`config.mk`:
```
export PLATFORM = ihp-sg13g2
export DESIGN_NAME = dram_rd_arbiter
export DESIGN_NICKNAME = d
export VERILOG_FILES = /design/src/rtl/dram_rd_arbiter.sv
export SDC_FILE = /design/constraint.sdc
export NUM_CORES = 1
export LEC_CHECK = 0
export BUFFER_PORTS_ARGS = -buffer_cell sg13g2_buf_2
export CAP_MARGIN = 10
export CORE_ASPECT_RATIO = 1.4
export CORE_MARGIN = 20
export CORE_UTILIZATION = 40
export CTS_BUF_LIST = sg13g2_buf_8
export CTS_CLUSTER_DIAMETER = 80
export CTS_CLUSTER_SIZE = 7
export DETAILED_ROUTE_END_ITERATION = 8
export HOLD_SLACK_MARGIN = 0.1
export MAX_ROUTING_LAYER = Metal4
export SLEW_MARGIN = 30
export SYNTH_ARGS = -nofsm -noshare
export SYNTH_HDL_FRONTEND = slang
export SYNTH_SLANG_ARGS = --single-unit
```
`constraint.sdc`:
```
create_clock -name clk -period 3 [get_ports clk]
set_input_delay 0.3 -clock clk [delete_from_list [all_inputs] [get_ports clk]]
set_output_delay 0.3 -clock clk [all_outputs]
set_load 0.01 [all_outputs]
```
`src/rtl/dram_rd_arbiter.sv`:
```
// Round-robin arbiter that shares one DRAM read port among NUM_REQ fetch
// engines. A granted burst issues one address per cycle, and the returned
// words are routed back to the granted requester with one cycle of latency.
//
// Handshake: a requester raises req_valid[i] and holds req_valid, req_addr
// and req_len stable until it sees req_ready[i]. req_ready is a single-cycle
// registered pulse, so the burst is accepted in the cycle where both are high.
// After that, dropping req_valid does not affect the burst. Response beats
// carry no back-pressure: rsp_valid[i] is a one-cycle strobe per word.
module dram_rd_arbiter #(
  parameter int NUM_REQ    = 3,
  parameter int ADDR_WIDTH = 18,
  parameter int DATA_WIDTH = 32,
  parameter int LEN_WIDTH  = 10
) (
  input  logic                            clk,
  input  logic                            srstn,
  input  logic [NUM_REQ-1:0]              req_valid,
  input  logic [NUM_REQ*ADDR_WIDTH-1:0]   req_addr,
  input  logic [NUM_REQ*LEN_WIDTH-1:0]    req_len,
  output logic [NUM_REQ-1:0]              req_ready,
  output logic                            dram_en_rd,
  output logic [ADDR_WIDTH-1:0]           dram_addr_rd,
  input  logic                            dram_valid,
  input  logic [DATA_WIDTH-1:0]           dram_data_rd,
  output logic [NUM_REQ-1:0]              rsp_valid,
  output logic [DATA_WIDTH-1:0]           rsp_data,
  output logic                            rsp_last,
  output logic                            busy,
  output logic                            err_stray,
  output logic [1:0]                      state_dbg
);

  localparam int PTR_W = (NUM_REQ > 1) ? $clog2(NUM_REQ) : 1;
  // One extra bit so a burst of 2^LEN_WIDTH beats can be counted.
  localparam int CNT_W = LEN_WIDTH + 1;
  localparam logic [NUM_REQ-1:0] ONE_HOT0 = NUM_REQ'(1);

  typedef enum logic [1:0] {
    IDLE  = 2'd0,
    ISSUE = 2'd1,
    DRAIN = 2'd2
  } state_t;

  state_t                state;
  logic [PTR_W-1:0]      rr_ptr;
  logic [PTR_W-1:0]      gnt;
  logic [ADDR_WIDTH-1:0] base;
  logic [LEN_WIDTH-1:0]  len;
  logic [CNT_W-1:0]      issue_cnt;
  logic [CNT_W-1:0]      rx_cnt;

  logic [CNT_W-1:0]      len_ext;
  logic [CNT_W-1:0]      issue_next;
  logic                  beat_ok;
  logic                  beat_last;

  logic [2*NUM_REQ-1:0]  req_dbl;
  logic [NUM_REQ-1:0]    req_rot;
  logic                  pick_found;
  logic [PTR_W-1:0]      pick_off;
  logic [PTR_W:0]        pick_sum;
  logic [PTR_W-1:0]      pick_idx;
  logic [PTR_W:0]        pick_inc;
  logic [PTR_W-1:0]      ptr_after;
  logic [ADDR_WIDTH-1:0] pick_addr;
  logic [LEN_WIDTH-1:0]  pick_len;

  assign len_ext    = {1'b0, len};
  assign issue_next = issue_cnt + CNT_W'(1);

  // A return is a real beat only while a burst is active and still owes data.
  assign beat_ok   = dram_valid && (state != IDLE) && (rx_cnt <= len_ext);
  assign beat_last = beat_ok && (rx_cnt == len_ext);

  // Rotate the request vector so that bit 0 is the requester at rr_ptr.
  assign req_dbl = {req_valid, req_valid};
  assign req_rot = NUM_REQ'(req_dbl >> rr_ptr);

  // Find the first pending requester at or after rr_ptr.
  always_comb begin
    pick_found = 1'b0;
    pick_off   = '0;
    for (int k = NUM_REQ - 1; k >= 0; k--) begin
      if (req_rot[k]) begin
        pick_found = 1'b1;
        pick_off   = PTR_W'(k);
      end
    end
  end

  assign pick_sum  = {1'b0, rr_ptr} + {1'b0, pick_off};
  assign pick_idx  = (pick_sum >= (PTR_W+1)'(NUM_REQ)) ?
                     PTR_W'(pick_sum - (PTR_W+1)'(NUM_REQ)) : PTR_W'(pick_sum);
  assign pick_inc  = {1'b0, pick_idx} + (PTR_W+1)'(1);
  assign ptr_after = (pick_inc == (PTR_W+1)'(NUM_REQ)) ? '0 : PTR_W'(pick_inc);
  assign pick_addr = req_addr[int'(pick_idx)*ADDR_WIDTH +: ADDR_WIDTH];
  assign pick_len  = req_len[int'(pick_idx)*LEN_WIDTH +: LEN_WIDTH];

  assign busy      = (state != IDLE);
  assign state_dbg = state;

  // Grant, address issue and response routing, all from registers.
  always_ff @(posedge clk or negedge srstn) begin
    if (!srstn) begin
      state        <= IDLE;
      rr_ptr       <= '0;
      gnt          <= '0;
      base         <= '0;
      len          <= '0;
      issue_cnt    <= '0;
      rx_cnt       <= '0;
      req_ready    <= '0;
      dram_en_rd   <= 1'b0;
      dram_addr_rd <= '0;
      rsp_valid    <= '0;
      rsp_data     <= '0;
      rsp_last     <= 1'b0;
      err_stray    <= 1'b0;
    end else begin
      req_ready <= '0;
      rsp_valid <= '0;
      rsp_last  <= 1'b0;

      if (beat_ok) begin
        rsp_valid <= ONE_HOT0 << gnt;
        rsp_data  <= dram_data_rd;
        rsp_last  <= beat_last;
        rx_cnt    <= rx_cnt + CNT_W'(1);
      end
      if (dram_valid && !beat_ok) begin
        err_stray <= 1'b1;
      end

      case (state)
        IDLE: begin
          if (pick_found) begin
            req_ready    <= ONE_HOT0 << pick_idx;
            gnt          <= pick_idx;
            base         <= pick_addr;
            len          <= pick_len;
            rr_ptr       <= ptr_after;
            issue_cnt    <= '0;
            rx_cnt       <= '0;
            dram_en_rd   <= 1'b1;
            dram_addr_rd <= pick_addr;
            state        <= ISSUE;
          end
        end
        ISSUE: begin
          if (issue_cnt == len_ext) begin
            dram_en_rd   <= 1'b0;
            dram_addr_rd <= '0;
            state        <= DRAIN;
          end else begin
            issue_cnt    <= issue_next;
            dram_addr_rd <= base + ADDR_WIDTH'(issue_next);
          end
        end
        DRAIN: begin
          if (beat_last || (rx_cnt == len_ext + CNT_W'(1))) begin
            state <= IDLE;
          end
        end
        default: state <= IDLE;
      endcase
    end
  end

endmodule

```
-- After elaboration in Yosys (flattened, before gate mapping)
Index checks and enable logic that the tools add are counted.
- register bits: 115
- word-level logic and storage cells: 82
- bits in latches: 0
- bits of input ports: 122
- memories kept: 0
- ROM bits: 0
- output and inout port bits: 62
- RAM bits: 0
- add/subtract/negate cells: 7
- magnitude comparators: 2
- reductions and logical operators: 14
- div/mod/pow operators: 0
- multiply operators: 2
- bitwise operators: 0
- shift operators: 5
- multiplexer cells: 28
- equal/unequal tests: 10
- operators with widths (cell ; number):
    2-to-1 mux 11 bit ; 5
    variable part select 54 x 8 -> 18 bit ; 1
    2-to-1 mux 18 bit ; 2
    case mux 18 bit (2 select lines) ; 1
    variable part select 30 x 7 -> 10 bit ; 1
    adder 11 x 1 -> 11 bit, second input constant ; 2
    == test 11 x 10 -> 1 bit ; 2
    case mux 11 bit (2 select lines) ; 1
    adder 18 x 11 -> 18 bit ; 1
    2-to-1 mux 2 bit ; 8
    adder 10 x 1 -> 11 bit, second input constant ; 1
    == test 11 bit ; 1
    less-or-equal comparator 11 x 10 -> 1 bit ; 1
    2-to-1 mux 3 bit ; 3
    AND reduction 3 bit ; 3
    != test 2 bit, second input constant ; 4
    multiplier 2 x 4 -> 6 bit, second input constant ; 1
    2-to-1 mux 1 bit ; 6
    case mux 2 bit (3 select lines) ; 1
    << shifter 1 x 2 -> 3 bit, first input constant ; 2
    >> shifter 6 x 2 -> 3 bit ; 1
    multiplier 2 x 3 -> 5 bit, second input constant ; 1
    logical AND 1 bit ; 4
    AND reduction 2 bit ; 2
    other kinds (12) ; 13

-- Longest topological paths before layout
Gate-level depths: netlist (run 1).
- depth after elaboration: 11
- gate-level depth with buffers: 14
- gate-level depth less buffers: 10

-- Worst setup path after synthesis (run 1)
Ideal clock, no wire load.
- path type: register to register
- start: register issue_cnt[0]
- end: register dram_addr_rd[13]
- period minus slack after synthesis: 1871 ps
- library setup time: 128 ps
- cell stages (with the launch flop): 14
- slack: 1129 ps
- arrival: 1742 ps
- path through: dfrbpq_1 buf_16 and2_2 buf_8 a221oi_1 a221oi_1 or4_1 a221oi_1 or4_1 buf_4 a21oi_2 nand3b_1 xor2_1 o21ai_1
- word-level cells in the longest chain between the ends: 4
- elaborated cells between the ends (all ways): 5
- ends and longest elaborated chain (element ; line ; source):
    start: declaration ; 50 ; logic [CNT_W-1:0] issue_cnt;
    start signal: assignment ; 156 ; issue_cnt <= issue_next;
    adder 11 x 1 -> 11 bit ; 70 ; assign issue_next = issue_cnt + CNT_W'(1);
    adder 18 x 11 -> 18 bit ; 157 ; dram_addr_rd <= base + ADDR_WIDTH'(issue_next);
    2-to-1 mux 18 bit * ; 151 ; if (issue_cnt == len_ext) begin
    case mux 18 bit (2 select lines) * ; 135 ; case (state)
    end signal: assignment ; 146 ; dram_addr_rd <= pick_addr;
    end signal: assignment ; 157 ;
    end: declaration ; 23 ; output logic [ADDR_WIDTH-1:0] dram_addr_rd,
Every way passes the cells marked *; elsewhere a longest branch is shown, timed or not.
A chain may end at the register's enable or synchronous reset.

-- Worst setup path after layout (run 1)
- start: register issue_cnt[3]
- end: register dram_addr_rd[13]
The elaborated chain is that of the path after synthesis.

==> impl_metrics.yaml, run 1 <==
route:
  drc_errors: 0
  avgRoutedWirePerCell_um: 27.5
  drtPass1Iterations: 4
  drtIter0Drc: 295
  metal4_routed_wirelength_um: 936
  ant_nets: 0
  routed_via_density: 6.01
  wl_metal3_um: 12800
  drt-metal2-wl_um: 15500
  final_wirelength_um: 29300
  num_vias: 6381
layout:
  layout.cell_area.non_filler_um2: 15400
  antennaDiodeCount: 0
  layout_commonest_cell: "sg13g2_buf_2"
  layout_common_cells: "184 x sg13g2_buf_2, 114 x sg13g2_dfrbpq_1, 98 x sg13g2_o21ai_1"
  nFillCells: 1799
  final_layout_size_suffix_gt1_frac: 0.224
  final_net_count: 1172
  layout-area-overhead-vs-synth_pct: 21.6
pwr:
  power.switching_fraction: 0.301
  clockPowerShare: 0.229
  comb_power_share: 0.335
  power.switching_mw: 2.32
  p_per_area_nw_per_um2: 501
  power.ir.vdd_worst_mv: 6.15
  total_leakage_power_nw: 1040
  power_frac_seq: 0.436
  cellInternalPower_mw: 5.39
global_route:
  grtUsageTotal: 0.115
  number_of_global_route_vias_before_repair: 6398
  grt_max_degree: 17
  grt_pass1_wl_um: 44400
  overflow: 0
  grt_antenna_before_repair: 0
worst_setup_path:
  crit_fanout: 8
  worst-setup-path-type: "reg2reg"
  cp.required_ns: 3.17
  critical_path.startpoint_type: "flop"
  worst_r2r_startpoint: "issue_cnt[3]$_DFFE_PN0P_"
  rr_worst_depth: 11
  regToRegSetupSlack_ns: 0.76
  critPathArrivalTime_ns: 2.41
  r2r-end: "dram_addr_rd[13]$_DFFE_PN0P_"
  critical_path.endpoint_type: "flop"
timing:
  final_hold_viol_count: 0
  worst-slew-pin-transition_ns: 0.491
  post-route-min-period_ns: 2.24
  timing.clock.skew_ns: 0.00415
  timing.setup.tns_ns: 0
  min_period_over_period: 0.747
  worst_slew_margin_rel: 0.804
  setup_violations: 0
  rsz0062_at_grt: "false"
  max_clock_freq_mhz: 446
  drv_fanout: 1
  final_max_slew_viol_count: 0
clocking:
  clk_root_buffer_cell: "sg13g2_buf_8"
  clock-sinks: 114
  postCtsSetupBuffers: 0
  htree_num_levels: 5
  cts_hold_buf: 0
  cts.path.max_buffers: 3
  post_cts_resized: 0
  worstSkewPairLatency_ns: 0.30
  cts_inserted_buffers: 49
  tritoncts_clock_tree: "built"
  path_clk_slew_ns: 0.02
outcome:
  violated_checks: "fanout limit"
  run_status: "finished with violations"
floorplan:
  fp.dieH_um: 250
  nWellTaps: 0
  dieArea_um2: 47600
  core_box_area_um2: 30600
  floorplan.io_pins: 184
  initial_utilization: 0.414
  rows: 54
  die_width_um: 190
yosys:
  mappedNetlistNets: 938
  synth-seq-area-share: 0.442
  post-synth-top-area-fraction: 0.442
  syn_area_per_cell_um2: 15.5
  synth.area.top_cells: "sg13g2_dfrbpq_1 44%, sg13g2_o21ai_1 7.0%, sg13g2_mux2_1 6.2%"
  synthDominantAreaCellType: "sg13g2_dfrbpq_1"
  yosys_warnings: 1
  postSynthRegisterBits: 114
  synth_area_um2: 12600
  yosysUniqueCellTypes: 34
  netlist_instances: 816
hold_path:
  min_to: "rsp_data[27]$_DFFE_PN0P_"
  min_delay_path_depth: 2
  hold_class: "in2reg"
  hold_path.startpoint: "dram_data_rd[27]"
placed_design:
  detailed_place_hpwl_um: 23300
  detailed_place.area_um2: 14200
  numPortBuffers: 183
  globalplace.congestion: 0.756
run:
  maxcap_violations: 0
state kept, by name, summed over array words and instances (netlist names), 3 cells and up:
signal	cells
base	18
dram_addr_rd	18
rsp_data	32
issue_cnt	11
rx_cnt	11
req_ready	3
len	10
rsp_valid	3
kinds of logic (layout without fill, tap and decap cells):
family                 after synthesis  count (layout)  synth area share
XOR/XNOR                            53              53            0.0608
flip-flops                         114             114             0.442
AND/OR/NAND/NOR                    306             306             0.212
buffers and inverters              102             348            0.0677
multiplexers                        44              44            0.0647
AO/OA/AOI/OAI                      197             197             0.153
per-layer routing:
metal   track usage  share of wire  vias to the layer above
Metal2        0.214           0.53                     2881
Metal5            -              0                        -
Metal1            -              -                     3364
Metal4            0          0.032                        0
Metal3        0.126           0.44                      136
cell type report:
cell class | count | area (µm²) | area share
flip-flops and latches | 114 | 5580 | 0.363
inverters | 24 | 131 | 0.00849
clock inverters | 14 | 76.2 | 0.00495
multi-input cells | 600 | 6210 | 0.404
repair buffers | 261 | 2230 | 0.145
clock buffers | 49 | 1160 | 0.0751
critical path: stages (launching register included):
cell and delay, ns:
sg13g2_dfrbpq_1 0.27, sg13g2_and4_1 0.22, sg13g2_buf_1 0.16, sg13g2_and2_1 0.23, sg13g2_a22oi_1 0.11, sg13g2_nor4_1 0.25
sg13g2_nor2b_1 0.16, sg13g2_or4_1 0.17, sg13g2_a21oi_2 0.18, sg13g2_nand3b_1 0.16, sg13g2_xor2_1 0.12, sg13g2_o21ai_1 0.08
power by group through the flow:
stage | clock network (mW) | registers, mW | logic [mW]
4_1_cts | 1.79 | 3.37 | 2.60
3_5_place_dp | 0 | 3.38 | 2.58
3_3_place_gp | 0 | 3.37 | 2.55
6_report | 1.77 | 3.36 | 2.58
5_1_grt | 1.87 | 3.43 | 2.87
2_1_floorplan | 0 | 3.21 | 1.99
cells in the mapped netlist:
master and n:
sg13g2_nor2b_1 23, sg13g2_nand4_1 10, sg13g2_mux4_1 1, sg13g2_nand3_1 31, sg13g2_a21o_1 16, sg13g2_a21oi_2 2
sg13g2_and4_1 4, sg13g2_nor2_2 2, sg13g2_buf_8 2, sg13g2_and3_1 4, sg13g2_nor4_1 6, sg13g2_o21ai_1 98
sg13g2_mux2_1 43, sg13g2_a21oi_1 56, sg13g2_a221oi_1 10, sg13g2_nor2_1 53, sg13g2_or3_1 5, sg13g2_buf_2 12
sg13g2_and2_2 1, sg13g2_buf_4 4, sg13g2_buf_1 58, sg13g2_xnor2_1 28, sg13g2_inv_1 24, sg13g2_a22oi_1 15
sg13g2_nand2_1 78, sg13g2_buf_16 2, sg13g2_nand3b_1 6, sg13g2_nor3_1 16, sg13g2_or4_1 6, sg13g2_and2_1 14
sg13g2_nand2b_1 36, sg13g2_dfrbpq_1 114, sg13g2_or2_1 11, sg13g2_xor2_1 25
metrics by stage:
stage               worst slack (ns)  cells  total power [mW]  hold slack [ns]   util
global placement               0.896    999              5.92            0.271  0.463
global route                   0.610   1062              8.16            0.145  0.503
floorplan                       1.13    816              5.20            0.260      -
detailed placement             0.801    999              5.96            0.277  0.463
CTS                            0.769   1062              7.75            0.171  0.503
finish                         0.759   1062              7.71            0.191  0.503
how the worst max path moves through the flow:
stage | end | depth (start not counted) | from
2_1_floorplan | dram_addr_rd[13]$_DFFE_PN0P_ | 13 | issue_cnt[0]$_DFFE_PN0P_
3_3_place_gp | dram_addr_rd[13]$_DFFE_PN0P_ | 11 | issue_cnt[3]$_DFFE_PN0P_
3_5_place_dp | dram_addr_rd[13]$_DFFE_PN0P_ | 11 | issue_cnt[3]$_DFFE_PN0P_
4_1_cts | dram_addr_rd[13]$_DFFE_PN0P_ | 11 | issue_cnt[3]$_DFFE_PN0P_
5_1_grt | dram_addr_rd[13]$_DFFE_PN0P_ | 11 | issue_cnt[3]$_DFFE_PN0P_
6_report | dram_addr_rd[13]$_DFFE_PN0P_ | 11 | issue_cnt[3]$_DFFE_PN0P_
No activity file was read; power rests on OpenSTA's default activity.
==> run 2, diff against run 1 <==
Clock period 3 ns to 2.15 ns, I/O delays scaled along.
==> run 2 against run 1 <==
Compared with the run above:
- setup slack worse by 0.62 ns
- the run still ends with fanout limit unresolved
- clock power grew 40%
- largest cell class unchanged
- first-iteration DRC count increased by 15%
- worst hold slack worse by 0.073 ns
- critical endpoint is now rsp_data[16]$_DFFE_PN0P_
- routed wire length up 3.1%
- via count up 2.8%
- global-route usage about the same
- sequential share of layout area shrank 1.1 points
- clock-buffer cell count is the same
- combinational power grew 45%
- die area stayed put
==> impl_metrics.yaml, run 2 (synthesis results as in run 1) <==
floorplan:
  floorplan.io_pins: 184
  initial_utilization: 0.414
  nWellTaps: 0
  fp.dieH_um: 250
  core_box_area_um2: 30600
  rows: 54
  dieArea_um2: 47600
  die_width_um: 190
timing:
  final_max_slew_viol_count: 0
  timing.clock.skew_ns: 0.00796
  setup_violations: 0
  post-route-min-period_ns: 2.01
  drv_fanout: 1
  max_clock_freq_mhz: 498
  final_hold_viol_count: 0
  timing.setup.tns_ns: 0
  worst-slew-pin-transition_ns: 0.347
  min_period_over_period: 0.934
  rsz0062_at_grt: "false"
  worst_slew_margin_rel: 0.861
layout:
  layout_common_cells: "191 x sg13g2_buf_2, 114 x sg13g2_dfrbpq_1, 98 x sg13g2_o21ai_1"
  final_net_count: 1210
  final_layout_size_suffix_gt1_frac: 0.225
  flip_flop_count_of_the_largest_register_after_layout: 32
  stdcell_count: 1100
  reg.largest.list: "rsp_data x32, base x18, dram_addr_rd x18"
  layout-area-overhead-vs-synth_pct: 25.4
  antennaDiodeCount: 0
  nFillCells: 1751
  layout_commonest_cell: "sg13g2_buf_2"
  top_register: "rsp_data"
worst_setup_path:
  max_stage_delay_ns: 0.23
  path_cells: "nand2b_1 > a221oi_1 > o21ai_1 > or2_1 > a221oi_1 > a21o_1 > a221oi_1 > nor2_2 > buf_2 > buf_2 > mux2_1"
  worst_r2r_startpoint: "len[1]$_DFFE_PN0P_"
  path_buf_inv: 2
  rr_worst_depth: 11
  worst-setup-path-type: "reg2reg"
  cp_slowest_cell: "sg13g2_dfrbpq_1"
  r2r-end: "rsp_data[16]$_DFFE_PN0P_"
  family_with_the_most_delay_on_the_worst_path: "compound AO/OA/AOI/OAI gates"
  critical_path.endpoint_type: "flop"
  critical_path.startpoint_type: "flop"
  regToRegSetupSlack_ns: 0.14
  crit_fanout: 8
  critPathArrivalTime_ns: 2.18
  critPathMostFrequentCell: "sg13g2_a221oi_1"
  cp.required_ns: 2.32
pwr:
  power_frac_seq: 0.430
  cellInternalPower_mw: 7.61
  total_leakage_power_nw: 1020
  p_per_area_nw_per_um2: 687
  power.switching_mw: 3.29
  clockPowerShare: 0.227
  power.switching_fraction: 0.302
  comb_power_share: 0.343
  power.ir.vdd_worst_mv: 10.6
global_route:
  grt_pass1_wl_um: 44900
  number_of_global_route_vias_before_repair: 6507
  grt_max_degree: 17
  overflow: 0
  grt_antenna_before_repair: 0
  grtUsageTotal: 0.115
clocking:
  htree_num_levels: 5
  cts_inserted_buffers: 49
  path_clk_slew_ns: 0.02
  cts.path.max_buffers: 3
  clock-sinks: 114
  worstSkewPairLatency_ns: 0.30
  tritoncts_clock_tree: "built"
  clk_root_buffer_cell: "sg13g2_buf_8"
run:
  maxcap_violations: 0
hold_path:
  min_delay_path_depth: 2
  hold_class: "in2reg"
  min_to: "rsp_data[25]$_DFFE_PN0P_"
  hold_path.startpoint: "dram_data_rd[25]"
route:
  ant_nets: 0
  drtIter0Drc: 338
  drc_errors: 0
  drtPass1Iterations: 5
  routed_via_density: 5.96
  num_vias: 6558
  avgRoutedWirePerCell_um: 27.4
  final_wirelength_um: 30100
placed_design:
  dp.cells: 1017
  numPortBuffers: 183
  detailed_place_hpwl_um: 23600
  globalplace.congestion: 0.767
outcome:
  run_status: "finished with violations"
  violated_checks: "fanout limit"
## run 2: cell count changes in the layout (fill, tap and decap cells not counted), sizes merged
| cell | delta |
|---|---|
| buf | +22 |
| dlygate4sd3 | +16 |
## run 2: final cells by class
| class | instances | area [µm²] | area share |
|---|---|---|---|
| clock buffer | 49 | 1160 | 0.0729 |
| multi-input combinational | 600 | 6220 | 0.392 |
| clock inverter | 14 | 76.2 | 0.00480 |
| sequential | 114 | 5580 | 0.352 |
| timing repair buffer | 299 | 2690 | 0.170 |
| inverter | 24 | 131 | 0.00824 |
## run 2: metal layers
layer / vias up / wire length, µm / global-route usage
Metal5: - / 0 / -
Metal4: 0 / 1150 / 0.00236
Metal3: 169 / 12900 / 0.124
Metal2: 2948 / 16100 / 0.215
Metal1: 3441 / - / -
## run 2: what timing repair did
action	4_1_cts	5_1_grt
gates resized for setup	0	2
setup buffers	0	4
hold buffers	4	12
hold endpoints to repair	4	12
endpoints found under the setup margin	0	6
## run 2: stage by stage
stage                     worst slack (ns)  total power [mW]  area [µm²]  hold slack, ns  utilization
after detailed placement             0.136              8.39       14300           0.277        0.469
final                                0.141              10.9       15900           0.118        0.519
after global placement               0.180              8.36       14300           0.274        0.469
after CTS                            0.137              10.9       15600           0.100        0.511
after floorplan                      0.279              7.26       12600           0.260            -
after global routing               0.00419              11.5       15900           0.101        0.519
## run 2: power by group through the flow
stage / logic, mW / registers (mW) / clock network (mW)
floorplan: 2.78 / 4.48 / 0
global placement: 3.66 / 4.70 / 0
detailed placement: 3.68 / 4.71 / 0
CTS: 3.73 / 4.69 / 2.49
global route: 4.13 / 4.78 / 2.61
finish: 3.74 / 4.69 / 2.47
## run 2: how the worst max path moves through the flow
stage	startpoint	end	slack [ns]	depth (start not counted)
6_report	len[1]$_DFFE_PN0P_	rsp_data[16]$_DFFE_PN0P_	0.14	11
2_1_floorplan	issue_cnt[0]$_DFFE_PN0P_	dram_addr_rd[13]$_DFFE_PN0P_	0.28	13
3_3_place_gp	issue_cnt[2]$_DFFE_PN0P_	dram_addr_rd[13]$_DFFE_PN0P_	0.18	11
3_5_place_dp	issue_cnt[2]$_DFFE_PN0P_	dram_addr_rd[16]$_DFFE_PN0P_	0.14	10
5_1_grt	rx_cnt[2]$_DFF_PN0_	rsp_data[16]$_DFFE_PN0P_	0.004	11
4_1_cts	issue_cnt[2]$_DFFE_PN0P_	dram_addr_rd[16]$_DFFE_PN0P_	0.14	11
